### config.mk
export PLATFORM = asap7
export DESIGN_NAME = stopwatch_ctrl
export DESIGN_NICKNAME = d
export VERILOG_FILES = /design/src/rtl/stopwatch_pkg.sv /design/src/rtl/tick_prescaler.sv /design/src/rtl/stopwatch_ctrl.sv
export SDC_FILE = /design/constraint.sdc
export NUM_CORES = 1
export LEC_CHECK = 0
export ABC_AREA = 1
export BUFFER_PORTS_ARGS = -buffer_cell BUFx4_ASAP7_75t_R
export CAP_MARGIN = 25
export CORE_MARGIN = 2
export CORE_UTILIZATION = 30
export CORNER = BC
export DETAILED_ROUTE_END_ITERATION = 12
export SETUP_SLACK_MARGIN = 40.0
export SLEW_MARGIN = 25
export SYNTH_ARGS = -nofsm -noshare
export SYNTH_HDL_FRONTEND = slang
export SYNTH_SLANG_ARGS = --single-unit
### constraint.sdc
# times in ps, capacitances in fF
create_clock -name clk_in -period 230 [get_ports clk_in]
set_input_delay 11.5 -clock clk_in [delete_from_list [all_inputs] [get_ports clk_in]]
set_output_delay 11.5 -clock clk_in [all_outputs]
set_load 3 [all_outputs]
### src/rtl/stopwatch_pkg.sv
// Shared definitions for the M:SS.t stopwatch controller: FSM state
// encoding, BCD digit limits, the default timebase divisor and a
// saturating-free BCD digit step helper.
package stopwatch_pkg;

  typedef enum logic [1:0] {
    IDLE  = 2'b00,
    RUN   = 2'b01,
    PAUSE = 2'b10
  } state_t;

  localparam logic [3:0] TENTHS_MAX   = 4'd9;
  localparam logic [3:0] SEC_ONES_MAX = 4'd9;
  localparam logic [3:0] SEC_TENS_MAX = 4'd5;
  localparam logic [3:0] MIN_MAX      = 4'd9;

  // 100 MHz clock -> 10 Hz tick
  localparam int unsigned DEFAULT_TICK_DIV = 10_000_000;

  // Displayed/live time value, most significant digit first
  typedef struct packed {
    logic [3:0] min;
    logic [3:0] sec_tens;
    logic [3:0] sec_ones;
    logic [3:0] tenths;
  } bcd_time_t;

  // Next value of one digit; anything at or above the limit wraps to 0 so a
  // digit can never leave its legal range.
  function automatic logic [3:0] digit_step(input logic [3:0] d,
                                            input logic [3:0] max);
    return (d >= max) ? 4'd0 : d + 4'd1;
  endfunction

endpackage

### src/rtl/tick_prescaler.sv
// Timebase prescaler: counts clk_in cycles while en is high and flags the
// last cycle of each TICK_DIV-cycle period.
//   clk_in  : system clock
//   reset   : asynchronous, active-high
//   en      : count enable (held value when low)
//   clr     : synchronous clear, overrides en
//   tick_en : combinational, high when en and count is at TICK_DIV-1
//   count   : current prescaler phase
module tick_prescaler
  import stopwatch_pkg::*;
#(
  parameter int unsigned TICK_DIV = DEFAULT_TICK_DIV,
  parameter int unsigned PRESC_W  = 24
) (
  input  logic               clk_in,
  input  logic               reset,
  input  logic               en,
  input  logic               clr,
  output logic               tick_en,
  output logic [PRESC_W-1:0] count
);

  localparam logic [PRESC_W-1:0] LAST = PRESC_W'(TICK_DIV - 1);

  assign tick_en = en && (count == LAST);

  always_ff @(posedge clk_in or posedge reset) begin
    if (reset) begin
      count <= '0;
    end else if (clr) begin
      count <= '0;
    end else if (en) begin
      if (count == LAST) count <= '0;
      else               count <= count + PRESC_W'(1);
    end
  end

endmodule

### src/rtl/stopwatch_ctrl.sv
// Run/pause/lap/clear controller for a 4-digit BCD stopwatch (M:SS.t).
// Owns the timebase prescaler, the IDLE/RUN/PAUSE FSM, the cascaded BCD
// counter, the lap snapshot and the display mux.
//   clk_in, reset          : clock, asynchronous active-high reset
//   start_stop, lap, clear : single-cycle debounced button pulses
//   disp_*                 : displayed digits (lap snapshot or live count)
//   running, paused        : decoded FSM state
//   lap_hold               : display frozen on snapshot
//   tick                   : 1-cycle pulse per counted 0.1 s
//   overflow               : 1-cycle pulse on 9:59.9 -> 0:00.0
module stopwatch_ctrl
  import stopwatch_pkg::*;
#(
  parameter int unsigned TICK_DIV = DEFAULT_TICK_DIV,
  parameter int unsigned PRESC_W  = 24
) (
  input  logic       clk_in,
  input  logic       reset,
  input  logic       start_stop,
  input  logic       lap,
  input  logic       clear,
  output logic [3:0] disp_tenths,
  output logic [3:0] disp_sec_ones,
  output logic [3:0] disp_sec_tens,
  output logic [3:0] disp_min,
  output logic       running,
  output logic       paused,
  output logic       lap_hold,
  output logic       tick,
  output logic       overflow
);

  state_t    state;
  bcd_time_t live;
  bcd_time_t snapshot;
  bcd_time_t live_inc;
  bcd_time_t disp;
  logic      tick_en;
  logic      full_wrap;

  // Prescaler phase is only of interest when probing the design.
  logic [PRESC_W-1:0] presc_count_unused;

  tick_prescaler #(
    .TICK_DIV (TICK_DIV),
    .PRESC_W  (PRESC_W)
  ) u_presc (
    .clk_in  (clk_in),
    .reset   (reset),
    .en      (state == RUN),
    .clr     (clear),
    .tick_en (tick_en),
    .count   (presc_count_unused)
  );

  // BCD cascade: each digit advances only when every lower digit wraps.
  always_comb begin
    logic t_wrap, so_wrap, st_wrap, m_wrap;
    t_wrap  = (live.tenths   >= TENTHS_MAX);
    so_wrap = (live.sec_ones >= SEC_ONES_MAX);
    st_wrap = (live.sec_tens >= SEC_TENS_MAX);
    m_wrap  = (live.min      >= MIN_MAX);

    live_inc          = live;
    live_inc.tenths   = digit_step(live.tenths, TENTHS_MAX);
    if (t_wrap)
      live_inc.sec_ones = digit_step(live.sec_ones, SEC_ONES_MAX);
    if (t_wrap && so_wrap)
      live_inc.sec_tens = digit_step(live.sec_tens, SEC_TENS_MAX);
    if (t_wrap && so_wrap && st_wrap)
      live_inc.min = digit_step(live.min, MIN_MAX);
    full_wrap = t_wrap && so_wrap && st_wrap && m_wrap;
  end

  always_ff @(posedge clk_in or posedge reset) begin
    if (reset) begin
      state    <= IDLE;
      live     <= '0;
      snapshot <= '0;
      lap_hold <= 1'b0;
      tick     <= 1'b0;
      overflow <= 1'b0;
    end else if (clear) begin
      state    <= IDLE;
      live     <= '0;
      snapshot <= '0;
      lap_hold <= 1'b0;
      tick     <= 1'b0;
      overflow <= 1'b0;
    end else begin
      tick     <= tick_en;
      overflow <= tick_en && full_wrap;
      if (tick_en) live <= live_inc;

      // Snapshot captures the pre-edge count, even if a tick lands now.
      if (lap) begin
        if (lap_hold) begin
          lap_hold <= 1'b0;
        end else if (state == RUN) begin
          snapshot <= live;
          lap_hold <= 1'b1;
        end
      end

      if (start_stop) begin
        case (state)
          IDLE:    state <= RUN;
          RUN:     state <= PAUSE;
          PAUSE:   state <= RUN;
          default: state <= IDLE;
        endcase
      end
    end
  end

  assign disp          = lap_hold ? snapshot : live;
  assign disp_tenths   = disp.tenths;
  assign disp_sec_ones = disp.sec_ones;
  assign disp_sec_tens = disp.sec_tens;
  assign disp_min      = disp.min;
  assign running       = (state == RUN);
  assign paused        = (state == PAUSE);

endmodule

==> qor.txt, run 1 <==
Status: finished with violations
Failing checks: negative hold slack
CTS buffer count: 9
Clock-pin slew on the worst setup and hold paths: 17 ps
Fin crit period: 192 ps
Drt drc: 0
Most frequent cells in the layout: INVx1, DFFASRHQNx1, TIEHIx1
Antenna Cells: 0
Yosys cell types: 35
CP Max Fanout: 9
Dpl hpwl: 875 um
GRT Util Overall: 4.61%
Placed Instances: 630
Sequential element share of the synthesized area: 38.5%
Port bufs: 25
Core ar.: 192 um^2
Routed WL per cell: 1.78 um
Crit path kind: reg -> reg
Reg area: 22.7 um^2
Post-synthesis adder-cell area fraction: 0%
GPL Wtd Cong: 0.590
Sinks on the clock net: 60
Final setup fails: 0
Max-cap check violation count: 0
Worst Setup End Kind: register
Later-pin clock latency in the skew report: 48 ps
Total gr overflow: 0
Data arrival, critical path: 226 ps
Starting DRC count in detailed routing: 61
Clk_skew: 2.95 ps
Area of the multi-input gates: 31.5 um^2
Final ANT Viol Nets: 0
Die Area: 325 um^2
Share of cells above drive strength 1: 28.4%
Compound-Gate Fraction of Synth Area: 17.1%
Worst min-delay path category: in -> async
Post-Syn Instances: 448
WHS: -1.86 ps
Leakage Power: 39.0 nW
TritonCTS clock tree: built
Largest net degree at the start of global routing: 33
CP Data Required Time: 265 ps
Top-Level Pins: 26
Drt pass-1 iters: 3
Die width: 18.0 um
Startpoint type of the worst setup path: register
Vias in the first global route: 3,944
Simple-gate portion of the synthesized area: 33.9%
Combinational family with the most area after synthesis: simple AND/OR/NAND/NOR gates
FP Rows: 51
Flops & latches, synth: 60
Final Cycle Share: 83.3%
Hold Fails Final Rpt: 2
Root buffer cell: BUFx4
Synth warn: 1
Starting density of the core: 30.8%
Xor-xnor portion of the synthesized cell area: 1.90%
Setup_tns: 0 ps
Via density: 6.24
Syn-to-layout area delta: 24.0%
H-tree levels: 3
Die Y: 18.0 um
Syn Area/Cell: 0.132 um^2
Setup repair after global routing missed its margin: yes
Final Max Tran Viols: 0
Mapped Area: 59.1 um^2
Routed Wire Length: 1230 um
Global-route wire length before repair: 1980 um
Max IR drop VDD: 3.65 mV
Most common cell after layout, fill and taps aside: INVx1
Clock buffer depth: 2
Max_slew headroom: 65.4%
Slew @ Worst Pin: 111 ps
Pwr dens: 13,700 mW/mm^2
Non-Filler Instances: 693
# nets final: 591
Max frequency: 5.22 GHz
Vias post-DR: 4,324
Fill count: 918
[cells by family after synthesis]
kind of cell,Yosys count
flip-flops,60
buffers and inverters,91
XOR/XNOR,7
other,1
AO/OA/AOI/OAI,92
AND/OR/NAND/NOR,197
[per-stage QoR]
stage          total power [W]  utilization (%)  area, um^2  worst slack [ps]  hold slack [ps]
2_1_floorplan         0.000573                -        61.9              37.1             16.6
3_3_place_gp          0.000639             34.8        66.8              26.9             34.8
3_5_place_dp          0.000643             34.8        66.8              23.1             35.0
4_1_cts                0.00100             37.3        71.5              40.1            0.637
5_1_grt                0.00104             38.2        73.2              33.0           0.0770
6_report               0.00100             38.2        73.2              38.4            -1.86
[per-layer routing]
layer  wire [um]  global-route usage, %  up-vias
M7             0                      0        -
M3           628                   9.43      194
M5            15                   1.00        0
M2           502                   10.5     2457
M4            86                   1.41       18
M1             -                      -     1655
M6             0                      0        0
[power by group]
part	total [W]	internal, W	switching, W	leakage, nW
registers	0.000307	0.000278	0.0000292	6.09
clock network	0.000347	0.000182	0.000165	1.55
logic	0.000348	0.000154	0.000194	31.4
[final timing paths]
path                                        start           endpoint  slack, ps  cells past startpoint
worst max-delay path            u_presc.count[11]            live[4]         38                      9
worst min-delay path                        reset            live[3]         -2                      3
worst max register to register  u_presc.count[11]            live[4]         38                      9
worst min register to register            live[3]            live[3]         42                      1
max in group asynchronous                   reset  u_presc.count[23]        158                      4
min in group clk_in                         clear  u_presc.count[18]          7                      4
[layout make-up]
type	instances	share of cell area, %
tap	102	4.06
timing repair buffer	84	11.0
tie	60	3.58
sequential	60	31.1
multi-input combinational	296	43.0
clock inverter	4	0.478
inverter	75	4.70
clock buffer	12	2.13
[cell usage after synthesis]
| master | n | area share, % |
|---|---|---|
| INVx1 | 71 | 5.3 |
| DFFASRHQNx1 | 60 | 39 |
| NOR2x1 | 55 | 8.1 |
| NAND2x1 | 54 | 8.0 |
| OAI21x1 | 28 | 5.5 |
| AO21x1 | 26 | 3.9 |
| AND3x1 | 20 | 3.0 |
| NAND3x1 | 19 | 5.2 |
| AND2x2 | 15 | 2.2 |
| AO22x1 | 15 | 3.3 |
| OA21x2 | 13 | 2.2 |
| AND4x1 | 8 | 1.4 |
| BUFx2 | 8 | 0.99 |
| XOR2x2 | 7 | 1.9 |
| AOI21x1 | 6 | 1.2 |
| NAND2x2 | 5 | 1.2 |
| NOR2x2 | 5 | 1.2 |
| NOR3x1 | 4 | 1.1 |
| OR4x1 | 4 | 0.69 |
| BUFx6f | 3 | 0.74 |
| OR2x2 | 3 | 0.44 |
| AND3x4 | 2 | 0.69 |
| BUFx3 | 2 | 0.30 |
| BUFx4f | 2 | 0.39 |
| INVx2 | 2 | 0.20 |
| INVx3 | 2 | 0.25 |
| AND2x4 | 1 | 0.25 |
| AND3x2 | 1 | 0.17 |
| AND4x2 | 1 | 0.20 |
| AO32x1 | 1 | 0.20 |
| AOI211x1 | 1 | 0.30 |
| BUFx12f | 1 | 0.44 |
| OA211x2 | 1 | 0.20 |
| OAI22x1 | 1 | 0.25 |
| TIEHIx1 | 1 | 0.074 |
[registers in the layout, indices dropped and copies added (netlist names)]
signal	flops
lap_hold	1
live	15
overflow	1
tick	1
state	2
snapshot	16
u_presc.count	24
[what timing repair did]
item | CTS | global route
setup buffers | 22 | 16
hold endpoints to repair | 37 | 1
resized for setup | 9 | 2
pin swaps | 3 | 11
hold buffers | 7 | 1
gates cloned | 0 | 1
setup endpoints to repair | 58 | 47
[critical path, cell delays in order, from the launching register on]
cell         delay [ps]
DFFASRHQNx1          56
AND2x4               22
NAND2x1               9
NOR2x1               11
NAND2x1              10
OAI21x1              11
NAND2x2              15
BUFx6f               18
OAI21x1              11
NAND2x2              11
No activity file was read; power rests on OpenSTA's default activity.
==> inputs of run 2 (changes only) <==
==> constraint.sdc (replaced) <==
# times in ps, capacitances in fF
create_clock -name clk_in -period 200 [get_ports clk_in]
set_input_delay 10 -clock clk_in [delete_from_list [all_inputs] [get_ports clk_in]]
set_output_delay 10 -clock clk_in [all_outputs]
set_load 3 [all_outputs]
==> qor.txt, run 2 (same netlist as run 1, synthesis figures left out) <==
Clk_skew: 3.01 ps (was 2.95 ps)
Fin area: 80.4 um^2 (was 73.2 um^2)
Max_slew headroom: 77.3% (was 65.4%)
Largest net degree at the start of global routing: 25 (was 33)
Routed WL per cell: 1.72 um (was 1.78 um)
Port bufs: 25 (unchanged)
Sinks on the clock net: 60 (unchanged)
Share of cells above drive strength 1: 37.8% (was 28.4%)
Fill count: 896 (was 918)
Worst Setup End Kind: register (unchanged)
Global-route wire length before repair: 2050 um (was 1980 um)
FP Rows: 51 (unchanged)
Placed Instances: 653 (was 630)
Drt pass-1 iters: 4 (was 3)
Starting DRC count in detailed routing: 117 (was 61)
Later-pin clock latency in the skew report: 47 ps (was 48 ps)
Status: finished, final reports clean (was finished with violations)
Via density: 5.99 (was 6.24)
Core ar.: 192 um^2 (unchanged)
Largest registers: u_presc.count (24), snapshot (16), live (15) (unchanged)
Clock-pin slew on the worst setup and hold paths: 17 ps (about the same)
Startpoint type of the worst setup path: register (unchanged)
Routed Wire Length: 1260 um (was 1230 um)
Vias post-DR: 4,388 (was 4,324)
Fin crit period: 186 ps (was 192 ps)
CP Data Required Time: 234 ps (was 265 ps)
M3 Usage GRT: 9.90% (was 9.43%)
Worst min-delay path category: in -> reg (was in -> async)
Total Power: 0.00116 W (was 0.00100 W)
Crit path kind: reg -> reg (unchanged)
Grt peak-use layer: M2 (unchanged)
Total gr overflow: 0 (unchanged)
Final ANT Viol Nets: 0 (unchanged)
Antenna Cells: 0 (unchanged)
Starting density of the core: 30.8% (unchanged)
Max IR drop VDD: 4.20 mV (was 3.65 mV)
Most frequent cells in the layout: INVx1, BUFx3, DFFASRHQNx1, TIEHIx1, NOR2x1 (was INVx1, DFFASRHQNx1, TIEHIx1)
GRT Util Overall: 4.81% (was 4.61%)
Top-Level Pins: 26 (unchanged)
Max frequency: 5.37 GHz (was 5.22 GHz)
Hold Fails Final Rpt: 0 (was 2)
Die Y: 18.0 um (unchanged)
Pwr dens: 14,400 mW/mm^2 (was 13,700 mW/mm^2)
Top reg by flops: u_presc.count (unchanged)
Max reg flops: 24 (unchanged)
Final Max Tran Viols: 0 (unchanged)
Clock buffer depth: 2 (unchanged)
H-tree levels: 3 (unchanged)
Setup_tns: 0 ps (unchanged)
Non-Filler Instances: 732 (was 693)
TritonCTS clock tree: built (unchanged)
GR Util M4: 1.45% (was 1.41%)
Setup ws final: 13.7 ps (was 38.4 ps)
GPL Wtd Cong: 0.572 (was 0.590)
GR Layer Usage M2: 10.9% (was 10.5%)
Data arrival, critical path: 220 ps (was 226 ps)
Final setup fails: 0 (unchanged)
Vias in the first global route: 4,155 (was 3,944)
CP Max Fanout: 8 (was 9)
Die width: 18.0 um (unchanged)
Dpl hpwl: 875 um (about the same)
Die Area: 325 um^2 (unchanged)
Drt drc: 0 (unchanged)
Root buffer cell: BUFx4 (unchanged)
Placed cell area: 69.6 um^2 (was 66.8 um^2)
CTS buffer count: 9 (unchanged)
Max-cap check violation count: 0 (unchanged)
Setup repair after global routing missed its margin: yes (unchanged)
Slew @ Worst Pin: 72.8 ps (was 111 ps)
Syn-to-layout area delta: 36.2% (was 24.0%)
Leakage Power: 48.0 nW (was 39.0 nW)
Place WS: 4.20 ps (was 23.1 ps)
# nets final: 630 (was 591)
Final Cycle Share: 93.2% (was 83.3%)
Most common cell after layout, fill and taps aside: INVx1 (unchanged)
[run 2: changes by cell type in the layout (fill, tap and decap cells not counted), moves of 5 or more]
cell	change
BUFx6f	+21
BUFx3	+19
BUFx4	-19
BUFx4f	+17
AO22x1	-6
AO22x2	+6
NAND2x1	-6
NAND2x2	+6
NAND3x1	-6
NAND3x2	+6
AND3x4	+5
[run 2: metal layers]
metal / wire length [um] / share of wire [%] / vias to the layer above
M7: 0 / 0 / -
M6: 0 / 0 / 0
M5: 21 / 1.7 / 0
M4: 78 / 6.2 / 19
M3: 640 / 51 / 177
M2: 521 / 41 / 2462
M1: - / - / 1730
[run 2: area by class of cell]
type                    count  area [um^2]  area share (%)
well taps                 102         2.97            3.70
repair buffers            121         12.8            15.9
tie cells                  60         2.62            3.26
flip-flops and latches     60         22.7            28.3
clock inverters             5        0.423           0.526
multi-input cells         298         34.1            42.4
clock buffers              11         1.22            1.52
inverters                  75         3.57            4.44
[run 2: where the power goes]
| part | total [W] | switching [W] | internal (W) |
|---|---|---|---|
| logic | 0.000454 | 0.000250 | 0.000204 |
| clock network | 0.000350 | 0.000188 | 0.000162 |
| registers | 0.000352 | 0.0000329 | 0.000319 |
[run 2: worst paths after layout]
path	startpoint	to	slack [ps]	cells after the start
min in group asynchronous	reset	live[0]	5	4
max in group asynchronous	reset	snapshot[12]	136	5
hold reg to reg	live[3]	live[3]	42	1
hold / removal	clear	u_presc.count[13]	1	3
setup / recovery	u_presc.count[18]	live[6]	14	9
setup reg to reg	u_presc.count[18]	live[6]	14	9
[run 2: repair_timing]
item                       CTS  global route
hold buffers                 7             0
resized for setup           57            34
setup buffers               33            16
cloned                       6             1
pin swaps                   32            44
setup endpoints to repair   73            74
hold endpoints to repair    27             0
[run 2: critical path, stage by stage, from the launching register on]
cell and delay, ps:
DFFASRHQNx1 47, AND2x2 21, NAND2x1 10, NOR2x1 10, NAND2x1 12, OAI21x1 11, NAND2x2 18, BUFx6f 20
OAI21x1 11, NAND2x2 11
[run 2: metrics by stage]
step	utilization [%]	hold WS (ps)
final	41.9	1.27
after CTS	40.5	1.07
after floorplan	-	15.1
after global routing	41.9	0.115
after global placement	36.3	32.2
after detailed placement	36.3	32.5
==> inputs of run 3 (changes only) <==
--- a/config.mk
+++ b/config.mk
@@ -8,10 +8,15 @@
 export ABC_AREA = 1
 export BUFFER_PORTS_ARGS = -buffer_cell BUFx4_ASAP7_75t_R
 export CAP_MARGIN = 25
+export CELL_PAD_IN_SITES_DETAIL_PLACEMENT = 0
+export CELL_PAD_IN_SITES_GLOBAL_PLACEMENT = 2
+export CORE_ASPECT_RATIO = 0.5
 export CORE_MARGIN = 2
 export CORE_UTILIZATION = 30
 export CORNER = BC
 export DETAILED_ROUTE_END_ITERATION = 12
+export PLACE_DENSITY_LB_ADDON = 0.1
+export RECOVER_POWER = 50
 export SETUP_SLACK_MARGIN = 40.0
 export SLEW_MARGIN = 25
 export SYNTH_ARGS = -nofsm -noshare
==> qor.txt, run 3 (same netlist as run 1, synthesis figures left out) <==
Sw Ratio: 40.2% (was 40.8%)
Sinks on the clock net: 60 (unchanged)
Final core utilization: 41.7% (was 41.9%)
Max reg flops: 24 (unchanged)
GRT Util Overall: 5.23% (was 4.81%)
Max IR drop VDD: 4.16 mV (was 4.20 mV)
Vias post-DR: 4,366 (was 4,388)
Top reg by flops: u_presc.count (unchanged)
Root buffer cell: BUFx4 (unchanged)
Worst min-delay path category: in -> reg (unchanged)
Die Area: 332 um^2 (was 325 um^2)
Psw: 0.000473 W (was 0.000471 W)
FP Rows: 36 (was 51)
Core ar.: 192 um^2 (about the same)
Total gr overflow: 0 (unchanged)
Global-route wire length before repair: 2190 um (was 2050 um)
Most frequent cells in the layout: INVx1, BUFx3, DFFASRHQNx1, TIEHIx1, NAND2x1 (was INVx1, BUFx3, DFFASRHQNx1, TIEHIx1, NOR2x1)
GPL Wtd Cong: 0.533 (was 0.572)
Clock share of power: 30.8% (was 30.3%)
Hold Fails Final Rpt: 0 (unchanged)
Max frequency: 5.26 GHz (was 5.37 GHz)
Antenna Cells: 0 (unchanged)
M2 Wirelength: 649 um (was 521 um)
Fin crit period: 190 ps (was 186 ps)
Final setup fails: 0 (unchanged)
Final Cycle Share: 95.1% (was 93.2%)
Drt pass-1 iters: 3 (was 4)
Top-Level Pins: 26 (unchanged)
Die Y: 13.9 um (was 18.0 um)
Setup repair after global routing missed its margin: yes (unchanged)
Crit path kind: reg -> reg (unchanged)
Later-pin clock latency in the skew report: 49 ps (was 47 ps)
Sequential Power Share: 30.2% (was 30.5%)
Largest net degree at the start of global routing: 61 (was 25)
Clk_skew: 4.17 ps (was 3.01 ps)
Int Pwr: 0.000702 W (was 0.000685 W)
Max-cap check violation count: 0 (unchanged)
Drt drc: 0 (unchanged)
TritonCTS clock tree: built (unchanged)
Max_slew headroom: 35.5% (was 77.3%)
Slew @ Worst Pin: 206 ps (was 72.8 ps)
Startpoint type of the worst setup path: register (unchanged)
Syn-to-layout area delta: 35.6% (was 36.2%)
Largest registers: u_presc.count (24), snapshot (16), live (15) (unchanged)
H-tree levels: 3 (unchanged)
Starting DRC count in detailed routing: 66 (was 117)
Routed WL per cell: 1.98 um (was 1.72 um)
CP Data Required Time: 236 ps (was 234 ps)
CP Max Fanout: 8 (unchanged)
Dpl hpwl: 964 um (was 875 um)
Worst Setup End Kind: register (unchanged)
Routed Wire Length: 1380 um (was 1260 um)
Starting density of the core: 30.7% (was 30.8%)
Share of total power in combinational logic: 39.1% (was 39.3%)
Vias in the first global route: 4,040 (was 4,155)
Status: finished, final reports clean (unchanged)
DR WL M3: 639 um (was 640 um)
Clock-pin slew on the worst setup and hold paths: 17 ps (about the same)
Leakage Power: 48.2 nW (was 48.0 nW)
Total Power: 0.00117 W (was 0.00116 W)
Die width: 23.8 um (was 18.0 um)
Pwr dens: 14,700 mW/mm^2 (was 14,400 mW/mm^2)
Share of cells above drive strength 1: 41.1% (was 37.8%)
WL M4: 68 um (was 78 um)
Via density: 6.26 (was 5.99)
Clock buffer depth: 2 (unchanged)
CTS buffer count: 9 (unchanged)
Final ANT Viol Nets: 0 (unchanged)
Port bufs: 25 (unchanged)
# nets final: 627 (was 630)
Data arrival, critical path: 226 ps (was 220 ps)
Setup_tns: 0 ps (unchanged)
Final Max Tran Viols: 0 (unchanged)
Most common cell after layout, fill and taps aside: INVx1 (unchanged)
-- run 3: cell count changes in the layout (fill, tap and decap cells not counted), sizes merged --
cell	delta
BUF	-1
NOR2	-1
INV	-2
-- run 3: stage by stage --
stage                     worst slack, ps  cells  cell area, um^2  hold slack (ps)
after floorplan                      7.90    507             62.6             15.1
after global placement               10.3    623             68.8             33.5
after detailed placement             8.79    623             68.8             34.0
after CTS                            11.5    682             76.7            0.710
after global routing                 4.87    698             80.1             2.42
final                                9.89    698             80.1             4.71
-- run 3: per-layer routing --
layer / up-vias / part of all wire [%] / GRT usage (%)
M4: 19 / 4.9 / 1.62
M7: - / 0 / 0
M1: 1722 / - / -
M6: 0 / 0 / 0
M2: 2506 / 47 / 13.1
M3: 119 / 46 / 9.90
M5: 0 / 1.7 / 0.901
-- run 3: what timing repair did --
item,4_1_cts,5_1_grt
resized for setup,77,38
pin swaps,45,25
hold endpoints to repair,68,1
endpoints found under the setup margin,76,72
cloned,5,0
setup buffers,31,15
hold buffers,8,1
-- run 3: worst paths after layout --
path | to | depth (start not counted) | slack [ps] | startpoint
worst max-delay path | u_presc.count[19] | 8 | 10 | u_presc.count[1]
worst min-delay path | state[1] | 4 | 5 | start_stop
worst max register to register | u_presc.count[19] | 8 | 10 | u_presc.count[1]
worst min register to register | live[3] | 1 | 42 | live[3]
max in group asynchronous | lap_hold | 5 | 109 | reset
min in group asynchronous | u_presc.count[15] | 5 | 50 | reset
-- run 3: cell type report --
cell class / count / area (um^2)
Clock buffer: 12 / 1.40
Timing Repair Buffer: 119 / 12.5
Multi-Input combinational cell: 297 / 34.9
Inverter: 75 / 3.57
Tie cell: 60 / 2.62
Fill cell: 1035 / 112
Tap cell: 72 / 2.10
Clock inverter: 3 / 0.248
Sequential cell: 60 / 22.7
-- run 3: critical path, cell delays in order (launching register included) --
cell and delay, ps:
DFFASRHQNx1 51, NOR2x2 17, NAND2x2 19, NOR2x2 23, NAND2x2 20, INVx2 11
NAND3x1 15, OAI21x1 10, AOI21x1 8
-- run 3: power groups by stage --
stage               Clock (W)  Sequential, W  Combinational [W]
floorplan                   0       0.000359           0.000309
global placement            0       0.000364           0.000404
detailed placement          0       0.000363           0.000404
CTS                  0.000371       0.000354           0.000452
global route         0.000385       0.000357           0.000484
finish               0.000361       0.000354           0.000459
